[config.mk]
export PLATFORM = asap7
export DESIGN_NAME = code_loader
export DESIGN_NICKNAME = d
export VERILOG_FILES = /design/src/rtl/code_loader.sv
export SDC_FILE = /design/constraint.sdc
export NUM_CORES = 1
export LEC_CHECK = 0
export CORE_UTILIZATION = 40
export CORNER = WC
export CTS_CLUSTER_SIZE = 16
export DETAILED_ROUTE_END_ITERATION = 10
export DONT_BUFFER_PORTS = 1
export GPL_ROUTABILITY_DRIVEN = 1
export PLACE_DENSITY = 0.63
export SETUP_SLACK_MARGIN = 2.0
export SYNTH_ARGS = -nofsm -noshare
export SYNTH_HDL_FRONTEND = slang
export SYNTH_SLANG_ARGS = --single-unit
[constraint.sdc]
# times in ps, capacitances in fF
create_clock -name clk -period 900 [get_ports clk]
set_input_delay 90 -clock clk [delete_from_list [all_inputs] [get_ports clk]]
set_output_delay 90 -clock clk [all_outputs]
set_load 5 [all_outputs]
[src/rtl/code_loader.sv]
// code_loader: receives a byte stream and writes it into a code memory as 32-bit words.
// Stream layout: 4-byte big-endian word count N, then N big-endian words, then
// (only when LOADER_CHECKSUM_EN is defined) one XOR checksum byte over the data bytes.
// Optional feature macro: LOADER_CHECKSUM_EN (undefined by default: no CSUM state).
module code_loader #(
  parameter int unsigned CODE_SIZE = 32767
) (
  input  logic        clk,
  input  logic        rst,
  input  logic        start,
  input  logic        rx_valid,
  input  logic [7:0]  rx_data,
  output logic        we,
  output logic [31:0] w_addr,
  output logic [31:0] w_data,
  output logic        busy,
  output logic        done,
  output logic        err
);

  // Largest accepted word count; 33 bits so CODE_SIZE+1 cannot overflow.
  localparam logic [32:0] MAX_WORDS = 33'(CODE_SIZE) + 33'd1;

`ifdef LOADER_CHECKSUM_EN
  typedef enum logic [2:0] {
    ST_IDLE = 3'd0,
    ST_LEN  = 3'd1,
    ST_DATA = 3'd2,
    ST_CSUM = 3'd3,
    ST_DONE = 3'd4,
    ST_ERR  = 3'd5
  } state_t;
`else
  typedef enum logic [2:0] {
    ST_IDLE = 3'd0,
    ST_LEN  = 3'd1,
    ST_DATA = 3'd2,
    ST_DONE = 3'd4,
    ST_ERR  = 3'd5
  } state_t;
`endif

  state_t      state_q, state_d;
  logic [1:0]  byte_cnt_q, byte_cnt_d;   // byte position within the current 32-bit field
  logic [23:0] shift_q, shift_d;         // first three bytes of the field being assembled
  logic [31:0] len_q, len_d;             // word count N
  logic [31:0] word_idx_q, word_idx_d;   // index k of the next word to write
  logic        we_q, we_d;
  logic [31:0] w_addr_q, w_addr_d;
  logic [31:0] w_data_q, w_data_d;
  logic [31:0] assembled;                // current field completed with this cycle's byte
`ifdef LOADER_CHECKSUM_EN
  logic [7:0]  csum_q, csum_d;           // running XOR of all DATA bytes
`endif

  // State and datapath registers; reset forces every register to its idle value.
  always_ff @(posedge clk or posedge rst) begin
    if (rst) begin
      state_q    <= ST_IDLE;
      byte_cnt_q <= '0;
      shift_q    <= '0;
      len_q      <= '0;
      word_idx_q <= '0;
      we_q       <= 1'b0;
      w_addr_q   <= '0;
      w_data_q   <= '0;
`ifdef LOADER_CHECKSUM_EN
      csum_q     <= '0;
`endif
    end else begin
      state_q    <= state_d;
      byte_cnt_q <= byte_cnt_d;
      shift_q    <= shift_d;
      len_q      <= len_d;
      word_idx_q <= word_idx_d;
      we_q       <= we_d;
      w_addr_q   <= w_addr_d;
      w_data_q   <= w_data_d;
`ifdef LOADER_CHECKSUM_EN
      csum_q     <= csum_d;
`endif
    end
  end

  // Next-state logic: byte assembly, length check, word writes and checksum compare.
  always_comb begin
    state_d    = state_q;
    byte_cnt_d = byte_cnt_q;
    shift_d    = shift_q;
    len_d      = len_q;
    word_idx_d = word_idx_q;
    we_d       = 1'b0;
    w_addr_d   = w_addr_q;
    w_data_d   = w_data_q;
`ifdef LOADER_CHECKSUM_EN
    csum_d     = csum_q;
`endif
    assembled  = {shift_q, rx_data};

    case (state_q)
      // Not busy: only start matters; a byte arriving with start is dropped.
      ST_IDLE, ST_DONE, ST_ERR: begin
        if (start) begin
          state_d    = ST_LEN;
          byte_cnt_d = '0;
          shift_d    = '0;
          len_d      = '0;
          word_idx_d = '0;
`ifdef LOADER_CHECKSUM_EN
          csum_d     = '0;
`endif
        end
      end

      ST_LEN: begin
        if (rx_valid) begin
          shift_d    = assembled[23:0];
          byte_cnt_d = byte_cnt_q + 2'd1;
          if (byte_cnt_q == 2'd3) begin
            if (assembled == '0) begin
              state_d = ST_DONE;
            end else if ({1'b0, assembled} > MAX_WORDS) begin
              state_d = ST_ERR;
            end else begin
              state_d = ST_DATA;
              len_d   = assembled;
            end
          end
        end
      end

      ST_DATA: begin
        if (rx_valid) begin
          shift_d    = assembled[23:0];
          byte_cnt_d = byte_cnt_q + 2'd1;
`ifdef LOADER_CHECKSUM_EN
          csum_d     = csum_q ^ rx_data;
`endif
          if (byte_cnt_q == 2'd3) begin
            we_d       = 1'b1;
            w_addr_d   = word_idx_q;
            w_data_d   = assembled;
            word_idx_d = word_idx_q + 32'd1;
            if (word_idx_q == len_q - 32'd1) begin
`ifdef LOADER_CHECKSUM_EN
              state_d = ST_CSUM;
`else
              state_d = ST_DONE;
`endif
            end
          end
        end
      end

`ifdef LOADER_CHECKSUM_EN
      ST_CSUM: begin
        if (rx_valid) begin
          state_d = (rx_data == csum_q) ? ST_DONE : ST_ERR;
        end
      end
`endif

      default: state_d = ST_IDLE;
    endcase
  end

  // Output decode: status flags follow the state register directly.
  always_comb begin
    we     = we_q;
    w_addr = w_addr_q;
    w_data = w_data_q;
    done   = (state_q == ST_DONE);
    err    = (state_q == ST_ERR);
`ifdef LOADER_CHECKSUM_EN
    busy   = (state_q == ST_LEN) || (state_q == ST_DATA) || (state_q == ST_CSUM);
`else
    busy   = (state_q == ST_LEN) || (state_q == ST_DATA);
`endif
  end

endmodule

[asap7_excerpts/config.mk]
# Some lines of asap7/config.mk
# The design's config.mk overrides what is set with ?=.
export DONT_USE_CELLS          = *x1p*_ASAP7* *xp*_ASAP7*
export DONT_USE_CELLS          += SDF* ICG*
export IO_PLACER_H             ?= M4
export IO_PLACER_V             ?= M5
export MIN_ROUTING_LAYER       ?= M2
export MIN_CLK_ROUTING_LAYER   ?= M4
export MAX_ROUTING_LAYER       ?= M7
[asap7_excerpts/tech.lef]
# Some lines of asap7/lef/asap7_tech_1x_201209.lef
LAYER M2
  TYPE ROUTING ;
  DIRECTION HORIZONTAL ;
  WIDTH 0.018 ;
  PITCH 0.045 0.036 ;
END M2
LAYER M3
  TYPE ROUTING ;
  DIRECTION VERTICAL ;
  PITCH 0.036 ;
  WIDTH 0.018 ;
END M3
LAYER M4
  TYPE ROUTING ;
  DIRECTION HORIZONTAL ;
  PITCH 0.048 ;
  WIDTH 0.024 ;
END M4
LAYER M5
  TYPE ROUTING ;
  DIRECTION VERTICAL ;
  PITCH 0.048 ;
  WIDTH 0.024 ;
END M5
LAYER M6
  TYPE ROUTING ;
  DIRECTION HORIZONTAL ;
  PITCH 0.064 ;
  WIDTH 0.032 ;
END M6
LAYER M7
  TYPE ROUTING ;
  DIRECTION VERTICAL ;
  PITCH 0.064 ;
  WIDTH 0.032 ;
  TYPE ROUTING ;
  DIRECTION VERTICAL ;
END M7
# Some lines of asap7/lef/asap7sc7p5t_28_R_1x_220121a.lef
SITE asap7sc7p5t
  CLASS CORE ;
  SIZE 0.054 BY 0.270 ;
END asap7sc7p5t
[asap7_excerpts/setRC.tcl]
# Some lines of asap7/setRC.tcl
# Resistance in kohm and capacitance in fF, per um of wire. Final timing uses extracted values instead.
set_layer_rc -layer M2 -resistance 4.62311E-02 -capacitance 1.84542E-01
set_layer_rc -layer M3 -resistance 3.63251E-02 -capacitance 1.53955E-01
set_layer_rc -layer M4 -resistance 2.03083E-02 -capacitance 1.89434E-01
set_layer_rc -layer M5 -resistance 1.93005E-02 -capacitance 1.71593E-01
set_layer_rc -layer M6 -resistance 1.18619E-02 -capacitance 1.76146E-01
set_layer_rc -layer M7 -resistance 1.25311E-02 -capacitance 1.47030E-01
set_wire_rc -signal -resistance 3.23151E-02 -capacitance 1.73323E-01
set_wire_rc -clock -resistance 5.13971E-02 -capacitance 1.44549E-01
[asap7_excerpts/cells.lib]
/* Parts of the Liberty data used for synthesis and timing (excerpt, values as in the source).
   Cells: for some kinds of gate, the type with the most total area after synthesis. Some cells of
   the worst setup path after synthesis are included. Delay tables are given for some arcs of that
   path, cut to the rows and columns near its slews and loads. The other tables are samples, cut to
   their first index points. All files have the units and conditions of the first. Everything else
   is left out. */
/* asap7/lib/NLDM/asap7sc7p5t_AO_RVT_SS_nldm_211120.lib.gz */
library (asap7sc7p5t_AO_RVT_SS_nldm_211120) {
  delay_model : table_lookup;
  capacitive_load_unit (1,ff);
  leakage_power_unit : "1pW";
  time_unit : "1ps";
  voltage_unit : "1V";
  nom_temperature : 100;
  nom_voltage : 0.63;
  operating_conditions (PVT_0P63V_100C) {
    process : 1;
    temperature : 100;
    voltage : 0.63;
  }
  lu_table_template (delay_template_7x7_x1) {
    variable_1 : input_net_transition;
    variable_2 : total_output_net_capacitance;
  }
  cell (AO21x1_ASAP7_75t_R) {
    area : 0.08748;
    pin (Y) {
      direction : output;
      function : "(A1 * A2) + (B)";
      timing () {
        related_pin : "A2";
        timing_sense : positive_unate;
        timing_type : combinational;
        cell_rise (delay_template_7x7_x1) {
          index_1 ("20, 40, 80");
          index_2 ("0.72, 1.44, 2.88");
          values ( \
            "29.2245, 34.4322, 44.0687", \
            "34.8006, 40.0565, 49.6817", \
            "42.3147, 47.6701, 57.4692" \
          );
        }
      }
    }
    pin (A1) {
      direction : input;
      capacitance : 0.514506;
    }
    pin (A2) {
      direction : input;
      capacitance : 0.528252;
    }
    pin (B) {
      direction : input;
      capacitance : 0.529141;
    }
  }
}
/* asap7/lib/NLDM/asap7sc7p5t_OA_RVT_SS_nldm_211120.lib.gz */
library (asap7sc7p5t_OA_RVT_SS_nldm_211120) {
  lu_table_template (delay_template_7x7_x1) {
    variable_1 : input_net_transition;
    variable_2 : total_output_net_capacitance;
  }
  power_lut_template (power_template_7x7_x1) {
    variable_1 : input_transition_time;
    variable_2 : total_output_net_capacitance;
  }
  cell (OA211x2_ASAP7_75t_R) {
    area : 0.11664;
    pin (Y) {
      direction : output;
      function : "(A1 * B * C) + (A2 * B * C)";
      timing () {
        related_pin : "A1";
        timing_sense : positive_unate;
        timing_type : combinational;
        cell_rise (delay_template_7x7_x1) {
          index_1 ("20, 40");
          index_2 ("1.44, 2.88");
          values ( \
            "42.1827, 48.7102", \
            "48.538, 54.9962" \
          );
        }
      }
    }
    pin (A1) {
      direction : input;
      capacitance : 0.452518;
    }
    pin (A2) {
      direction : input;
      capacitance : 0.481403;
    }
    pin (B) {
      direction : input;
      capacitance : 0.364942;
    }
    pin (C) {
      direction : input;
      capacitance : 0.375156;
    }
  }
  cell (OA21x2_ASAP7_75t_R) {
    area : 0.10206;
    leakage_power () {
      value : 2495.68;
    }
    pin (Y) {
      direction : output;
      function : "(A1 * B) + (A2 * B)";
      internal_power () {
        related_pin : "B";
        when : "(!A1 * A2)";
        rise_power (power_template_7x7_x1) {
          index_1 ("5, 10");
          index_2 ("1.44, 2.88");
          values ( \
            "0.137654, 0.143701", \
            "0.135728, 0.141562" \
          );
        }
      }
    }
    pin (A1) {
      direction : input;
      capacitance : 0.513005;
    }
    pin (A2) {
      direction : input;
      capacitance : 0.542924;
    }
    pin (B) {
      direction : input;
      capacitance : 0.531608;
    }
  }
}
/* asap7/lib/NLDM/asap7sc7p5t_SEQ_RVT_SS_nldm_220123.lib */
library (asap7sc7p5t_SEQ_RVT_SS_nldm_220123) {
  lu_table_template (delay_template_7x7) {
    variable_1 : input_net_transition;
    variable_2 : total_output_net_capacitance;
  }
  power_lut_template (passive_power_template_7x1) {
    variable_1 : input_transition_time;
  }
  cell (DFFASRHQNx1_ASAP7_75t_R) {
    area : 0.37908;
    leakage_power () {
      value : 4004.39;
    }
    pin (QN) {
      direction : output;
      function : "IQN";
      timing () {
        related_pin : "CLK";
        timing_sense : non_unate;
        timing_type : rising_edge;
        cell_rise (delay_template_7x7) {
          index_1 ("5, 10");
          index_2 ("2.88, 5.76");
          values ( \
            "97.0244, 119.339", \
            "98.8772, 121.191" \
          );
        }
      }
    }
    pin (CLK) {
      direction : input;
      capacitance : 0.433982;
      internal_power () {
        when : "(!D * !RESETN * !SETN * !QN)";
        rise_power (passive_power_template_7x1) {
          index_1 ("5, 10");
          values ( \
            "0.212268, 0.210696" \
          );
        }
      }
    }
    pin (D) {
      direction : input;
      capacitance : 0.527811;
    }
    pin (RESETN) {
      direction : input;
      capacitance : 0.704025;
    }
    pin (SETN) {
      direction : input;
      capacitance : 1.02641;
    }
    ff (IQN,IQNN) {
      clear : "!SETN";
      clocked_on : "CLK";
      next_state : "!D";
      preset : "!RESETN";
    }
  }
}
/* asap7/lib/NLDM/asap7sc7p5t_SIMPLE_RVT_SS_nldm_211120.lib.gz */
library (asap7sc7p5t_SIMPLE_RVT_SS_nldm_211120) {
  lu_table_template (delay_template_7x7_x1) {
    variable_1 : input_net_transition;
    variable_2 : total_output_net_capacitance;
  }
  cell (AND4x1_ASAP7_75t_R) {
    area : 0.10206;
    pin (Y) {
      direction : output;
      function : "(A * B * C * D)";
      timing () {
        related_pin : "B";
        timing_sense : positive_unate;
        timing_type : combinational;
        cell_rise (delay_template_7x7_x1) {
          index_1 ("20, 40, 80, 160");
          index_2 ("0.72, 1.44");
          values ( \
            "44.5637, 51.158", \
            "49.3543, 55.7968", \
            "57.5649, 64.2542", \
            "70.1957, 77.0123" \
          );
        }
      }
    }
    pin (A) {
      direction : input;
      capacitance : 0.553061;
    }
    pin (B) {
      direction : input;
      capacitance : 0.510941;
    }
    pin (C) {
      direction : input;
      capacitance : 0.507309;
    }
    pin (D) {
      direction : input;
      capacitance : 0.526481;
    }
  }
  cell (NAND2x1_ASAP7_75t_R) {
    area : 0.08748;
    leakage_power () {
      value : 1019.9;
    }
    pin (Y) {
      direction : output;
      function : "(!A) + (!B)";
    }
    pin (A) {
      direction : input;
      capacitance : 0.924899;
    }
    pin (B) {
      direction : input;
      capacitance : 0.924444;
    }
  }
}
======== Word-level counts from Yosys, hierarchy flattened ========
Index checks and enable logic that the tools add are counted.
operators by class
  add/sub/neg operators ................... 3
  $lt $le $gt $ge ......................... 1
  equality and inequality tests ........... 15
  multiplexer cells ....................... 27
  reductions and logical operators ........ 13
operators with widths
  operator               count
  $mux 32                7
  $pmux 32 s2            2
  $mux 24                2
  $pmux 24 s2            1
  $add 32x1->32 const B  1
  $eq 32x32->1           1
  $gt 32x16->1 const B   1
  $logic_not 32->1       1
  $sub 32x1->32 const B  1
  $mux 3                 8
  $ne 2x2->1 const B     8
  $reduce_and 6->1       2
  $pmux 3 s3             1
  $eq 3x3->1 const B     2
  $reduce_and 3->1       2
  $reduce_bool 2->1      3
  $mux 2                 2
  $pmux 2 s2             1
  $reduce_and 4->1       1
  $eq 3x1->1 const B     1
  $eq 3x2->1 const B     1
  $logic_not 3->1        1
  $mux 1                 3
  $reduce_or 3->1        1
  5 further kinds        5
word-level totals
  register bits after elaboration ......... 158
  bits of input ports ..................... 12
  output and inout port bits .............. 68
  word-level logic and storage cells ...... 67

======== Depth between registers and ports, before layout ========
  depth after elaboration ................. 6
  gate-level depth with buffers ........... 11
  depth with buffers taken out ............ 8

======== Worst setup path before layout ========
No wires, ideal clock.
  path type ............................... register to register
  start point ............................. reg len_q[1]
  end point ............................... reg state_q[0]
  library setup time ...................... 32.4 ps
  arrival time ............................ 612.9 ps
  required time ........................... 867.6 ps
  slack ................................... 254.6 ps
  stages on the path, launching flop included .. 12
  path buffers ............................ 3
  period minus slack after synthesis ...... 645.4 ps
  path through ............................ DFFASRHQNx1 > AND4x1 > BUFx6f > AND4x1 > BUFx6f > AO21x1 > AND5x2 > AND5x2 > AND5x2 > AND5x2 > OA211x2 > BUFx6f
on the way
  word-level cells in the longest chain between the ends .. 4
RTL lines
  what                               line  text
  from (decl)                        46    logic [31:0] len_q, len_d;
  from (signal assigned)             74    len_q <= len_d;
  $sub 32x1->32                      144   if (word_idx_q == len_q - 32'd1) begin
  $eq 32x32->1                       144
  $ne 2x2->1 (no source line)        -
  $reduce_and 6->1 (no source line)  -
  to (signal assigned)               71    state_q <= state_d;
  to (decl)                          43    state_t state_q, state_d;
No other way between the ends.
A chain may end at the register's enable or synchronous reset.

======== Worst setup path after layout ========
Same ends and word-level chain as after synthesis.

======== Use of the excerpt's cells after synthesis ========
cells by type
  library cell      count  area (sq um)
  DFFASRHQNx1       158    59.895
  OA21x2            75     7.654
  NAND2x1           87     7.611
  AND4x1            20     2.041
  AO21x1            22     1.925
  OA211x2           4      0.467
  other types (31)  441    43.171
  total             807    122.764

======== Slew, load and delay along the worst setup path after synthesis ========
No wires, ideal clock.
start of the path
  path type ............................... register to register
  clock arrival at the launching flip-flop .. 0.0 ps
arc by arc
  library cell  pins     edge in and out  input slew (ps)  fanout  output load (fF)  cell delay (ps)
  DFFASRHQNx1   CLK->QN  rise->rise       0.0              5       3.37              99.0
  AND4x1        B->Y     rise->rise       68.8             1       1.12              58.9
  BUFx6f        A->Y     rise->rise       29.7             10      6.73              34.2
  AND4x1        B->Y     rise->rise       22.5             1       1.12              48.8
  BUFx6f        A->Y     rise->rise       28.6             8       6.89              34.0
  AO21x1        A2->Y    rise->rise       22.8             1       0.87              31.1
  AND5x2        E->Y     rise->rise       20.0             1       0.89              59.8
  AND5x2        B->Y     rise->rise       22.0             1       0.87              53.7
  AND5x2        E->Y     rise->rise       21.9             2       1.84              63.6
  AND5x2        C->Y     rise->rise       28.4             3       1.98              63.0
  OA211x2       A1->Y    rise->rise       29.4             1       1.12              43.7
  BUFx6f        A->Y     rise->rise       20.4             1       0.53              23.2
at the end point
  arrival time ............................ 612.9 ps
  required time ........................... 867.6 ps
  slack ................................... 254.6 ps

==> results.py <==
metrics = {
    "place": {
        "place_congestion": 0.544,
        "dp_hpwl_um": 1740,
        "port_buffers": 0,
    },
    "clock_tree": {
        "ctsRootBufferMaster": "BUFx4",
        "clk_pin_slew_ps": 25,
        "cts.sinks": 158,
        "clock_latency_ps": 127,
        "cts_hold_buf": 11,
        "tritoncts": "built",
        "clockBufferDepth": 2,
        "cts_buffers": 17,
        "htreeDepth": 4,
        "cts_setup_buffers": 0,
        "cts_resized": 0,
    },
    "grt": {
        "grt-ovfl-total": 0,
        "grt_max_degree": 60,
        "track_usage_pct": 7.86,
        "grt_pass1_wl_um": 3800,
        "grt_pass1_vias": 6866,
    },
    "routing": {
        "firstDrtPassIters": 4,
        "viasPerCell": 7.13,
        "drt_wl_total_um": 2460,
        "wl_per_cell_um": 2.23,
        "drc": 0,
        "num_vias": 7850,
        "drt_iter0_drc": 185,
        "ant_nets": 0,
    },
    "critical_path": {
        "cp-startpoint": "len_q[1]",
        "path_max_fanout": 10,
        "slowest_delay_ps": 117,
        "crit_path_end": "state_q[0]",
        "cp_top_family": "simple AND/OR/NAND/NOR gates",
        "crit_chain": "AND4x1 -> AND4x1 -> AO21x1 -> AND5x2 -> AND5x2 -> AND5x2 -> AND5x2 -> OA211x2",
        "crit_slowest_cell": "AND4x1",
        "r2r_start": "len_q[1]",
        "cp_num_cells": 8,
        "crit_arrival_ps": 804,
        "path_class": "flip-flop to flip-flop",
        "crit_required_ps": 994,
        "rrSetupSlack_ps": 190,
        "path_buf_inv": 0,
        "crit_path_end_kind": "flip-flop",
        "reg2reg_to": "state_q[0]",
        "startpoint_type": "flip-flop",
        "r2r.worst_path.cells": 8,
        "path_common_cell": "AND5x2",
    },
    "synthesis": {
        "synth_top_area_share_pct": 48.8,
        "synth_cell_type_count": 37,
        "synth-seq-cells": 158,
        "synth.area.top_cells": "DFFASRHQNx1 49%, OA21x2 6.2%, NAND2x1 6.2%",
        "synth_xor_area_share_pct": 6.92,
        "ys.flop_type": "DFFASRHQNx1",
        "synth-compound-area-share_pct": 15.0,
        "ys.warnings.count": 1,
        "synth_largest_area_cell": "DFFASRHQNx1",
        "synth_comb_area_leader": "simple AND/OR/NAND/NOR gates",
        "syn_avg_cell_area_um2": 0.152,
        "synth-simple-area-share_pct": 23.2,
        "synthAdderAreaFrac_pct": 0,
        "ys_async_sr_fraction_pct": 100,
        "synth_area_um2": 123,
        "seq_area_frac_synth_pct": 48.8,
        "synth_cells": 807,
    },
    "timing": {
        "worstMarginPinSlew_ps": 220,
        "setup_viol": 0,
        "max_freq_mhz": 1410,
        "rsz0062_at_grt": "false",
        "fin_crit_sh_pct": 78.9,
        "finalClockSkew_ps": 8.66,
        "hold_violations": 0,
        "period_needed_ps": 710,
        "slew_violations": 0,
        "setup-tns-final_ps": 0,
        "slew_headroom_pct": 31.3,
    },
    "run_status": {
        "status": "completed",
    },
    "pwr": {
        "powerDensity_nw_per_um2": 3700,
        "p_leak_nw": 1440,
        "total_power_uw": 508,
        "ir_drop_v": 0.00144,
    },
    "floorplanning": {
        "num_io_pins": 80,
        "die_h_um": 19.5,
        "rows": 64,
        "core_um2": 301,
        "fp.dieArea_um2": 381,
        "start_util_pct": 40.7,
        "fp.dieW_um": 19.5,
    },
    "cells_and_area": {
        "fillers": 1537,
        "area_growth_pct": 11.6,
        "antennaDiodeCount": 0,
        "drive_gt1_share_pct": 24.7,
        "final_nets": 972,
    },
    "min_path": {
        "hold_path_class": "input port to flip-flop",
    },
    "flow_run": {
        "max_cap_violations": 0,
    },
}
==> worst register-to-register path: cells and delay by family, from the launching register on <==
family	cells	stage delay [ps]
compound gates	2	94
flops	1	112
simple gates	6	472
==> sequential cells by signal, indices dropped and copies added, names as in the netlist <==
name	cells
state_q	3
byte_cnt_q	2
len_q	32
word_idx_q	32
w_addr	32
we	1
shift_q	24
w_data	32
==> area by class of cell <==
type	count	area, µm²	area share (%)
Multi-Input combinational cell	511	55.3	40.3
Tap cell	128	3.73	2.72
Sequential cell	158	59.9	43.7
Clock buffer	18	3.57	2.61
Tie cell	158	6.91	5.04
Timing Repair Buffer	22	1.79	1.31
Inverter	92	4.11	3.00
Clock inverter	14	1.75	1.28
==> cell families (layout without fill, tap and decap cells) <==
group	after synthesis	count (layout)
AND/OR/NAND/NOR	293	293
AO/OA/AOI/OAI	165	165
flip-flops	158	158
buffers and inverters	137	146
XOR/XNOR	53	53
other	1	158
==> cells in the final DEF, fill, tap and decap left out, types with 3 or more instances in the layout <==
cell,n
AND5x1,12
OA211x2,4
OR5x1,7
INVx5,4
AO21x1,22
INVx1,90
BUFx2,15
AND4x2,3
NOR3x1,4
NAND2x1,87
TIEHIx1,158
AND4x1,20
AND2x2,22
XNOR2x2,26
NAND3x1,5
OAI21x1,35
AOI21x1,8
NOR2x1,29
DFFASRHQNx1,158
XOR2x2,27
INVx4,5
AND5x2,5
INVx3,4
OAI22x1,9
OR3x1,37
OA21x2,75
OR4x1,8
AND3x1,36
BUFx10,17
BUFx3,5
OR2x2,16
==> how the worst min path moves through the flow <==
| stage | from | endpoint | slack (ps) | depth (start not counted) |
|---|---|---|---|---|
| floorplan | len_q[31] | len_q[31] | 87 | 1 |
| global placement | len_q[31] | len_q[31] | 92 | 1 |
| detailed placement | len_q[31] | len_q[31] | 93 | 1 |
| CTS | rx_data[3] | w_data[3] | 4 | 2 |
| global route | rx_data[4] | len_q[4] | 0.2 | 2 |
| finish | rx_data[7] | shift_q[7] | 8 | 3 |
==> cells in the mapped netlist, types with 3 or more instances <==
library cell and count:
DFFASRHQNx1 158, INVx1 92, NAND2x1 87, OA21x2 75
BUFx2 41, OR3x1 37, AND3x1 36, OAI21x1 35
NOR2x1 29, XOR2x2 27, XNOR2x2 26, AND2x2 22
AO21x1 22, AND4x1 20, OR2x2 16, AND5x1 12
OAI22x1 9, AOI21x1 8, OR4x1 8, OR5x1 7
AND5x2 5, NAND3x1 5, NOR3x1 4, OA211x2 4
AND4x2 3, BUFx6f 3
==> layer usage <==
metal	vias up	track usage, %	share of wire (%)	wire length [µm]
M1	2853	-	-	-
M2	4527	19.1	40	995
M3	405	15.0	48	1180
M4	65	2.90	9.6	237
M5	0	1.65	1.8	45
M6	0	0	0	0
M7	-	0	0	0
==> through the flow <==
step / instances / cell area [µm²] / setup WS (ps) / utilization [%] / hold slack [ps]
after detailed placement: 1056 / 131 / 200 / 43.4 / 93.1
after global placement: 1056 / 131 / 205 / 43.4 / 92.0
final: 1101 / 137 / 190 / 45.5 / 7.52
after floorplan: 964 / 130 / 53.0 / - / 87.5
after global routing: 1101 / 137 / 178 / 45.5 / 0.240
after CTS: 1099 / 137 / 195 / 45.4 / 3.60
==> power breakdown <==
part | switching (mW) | leakage (nW) | total (mW) | internal [mW]
clock network | 0.0684 | 95.7 | 0.140 | 0.0720
logic | 0.109 | 1000 | 0.172 | 0.0627
registers | 0.0309 | 340 | 0.195 | 0.164
total | 0.208 | 1440 | 0.508 | 0.298
Note: power is estimated with default switching activity, not from simulation.
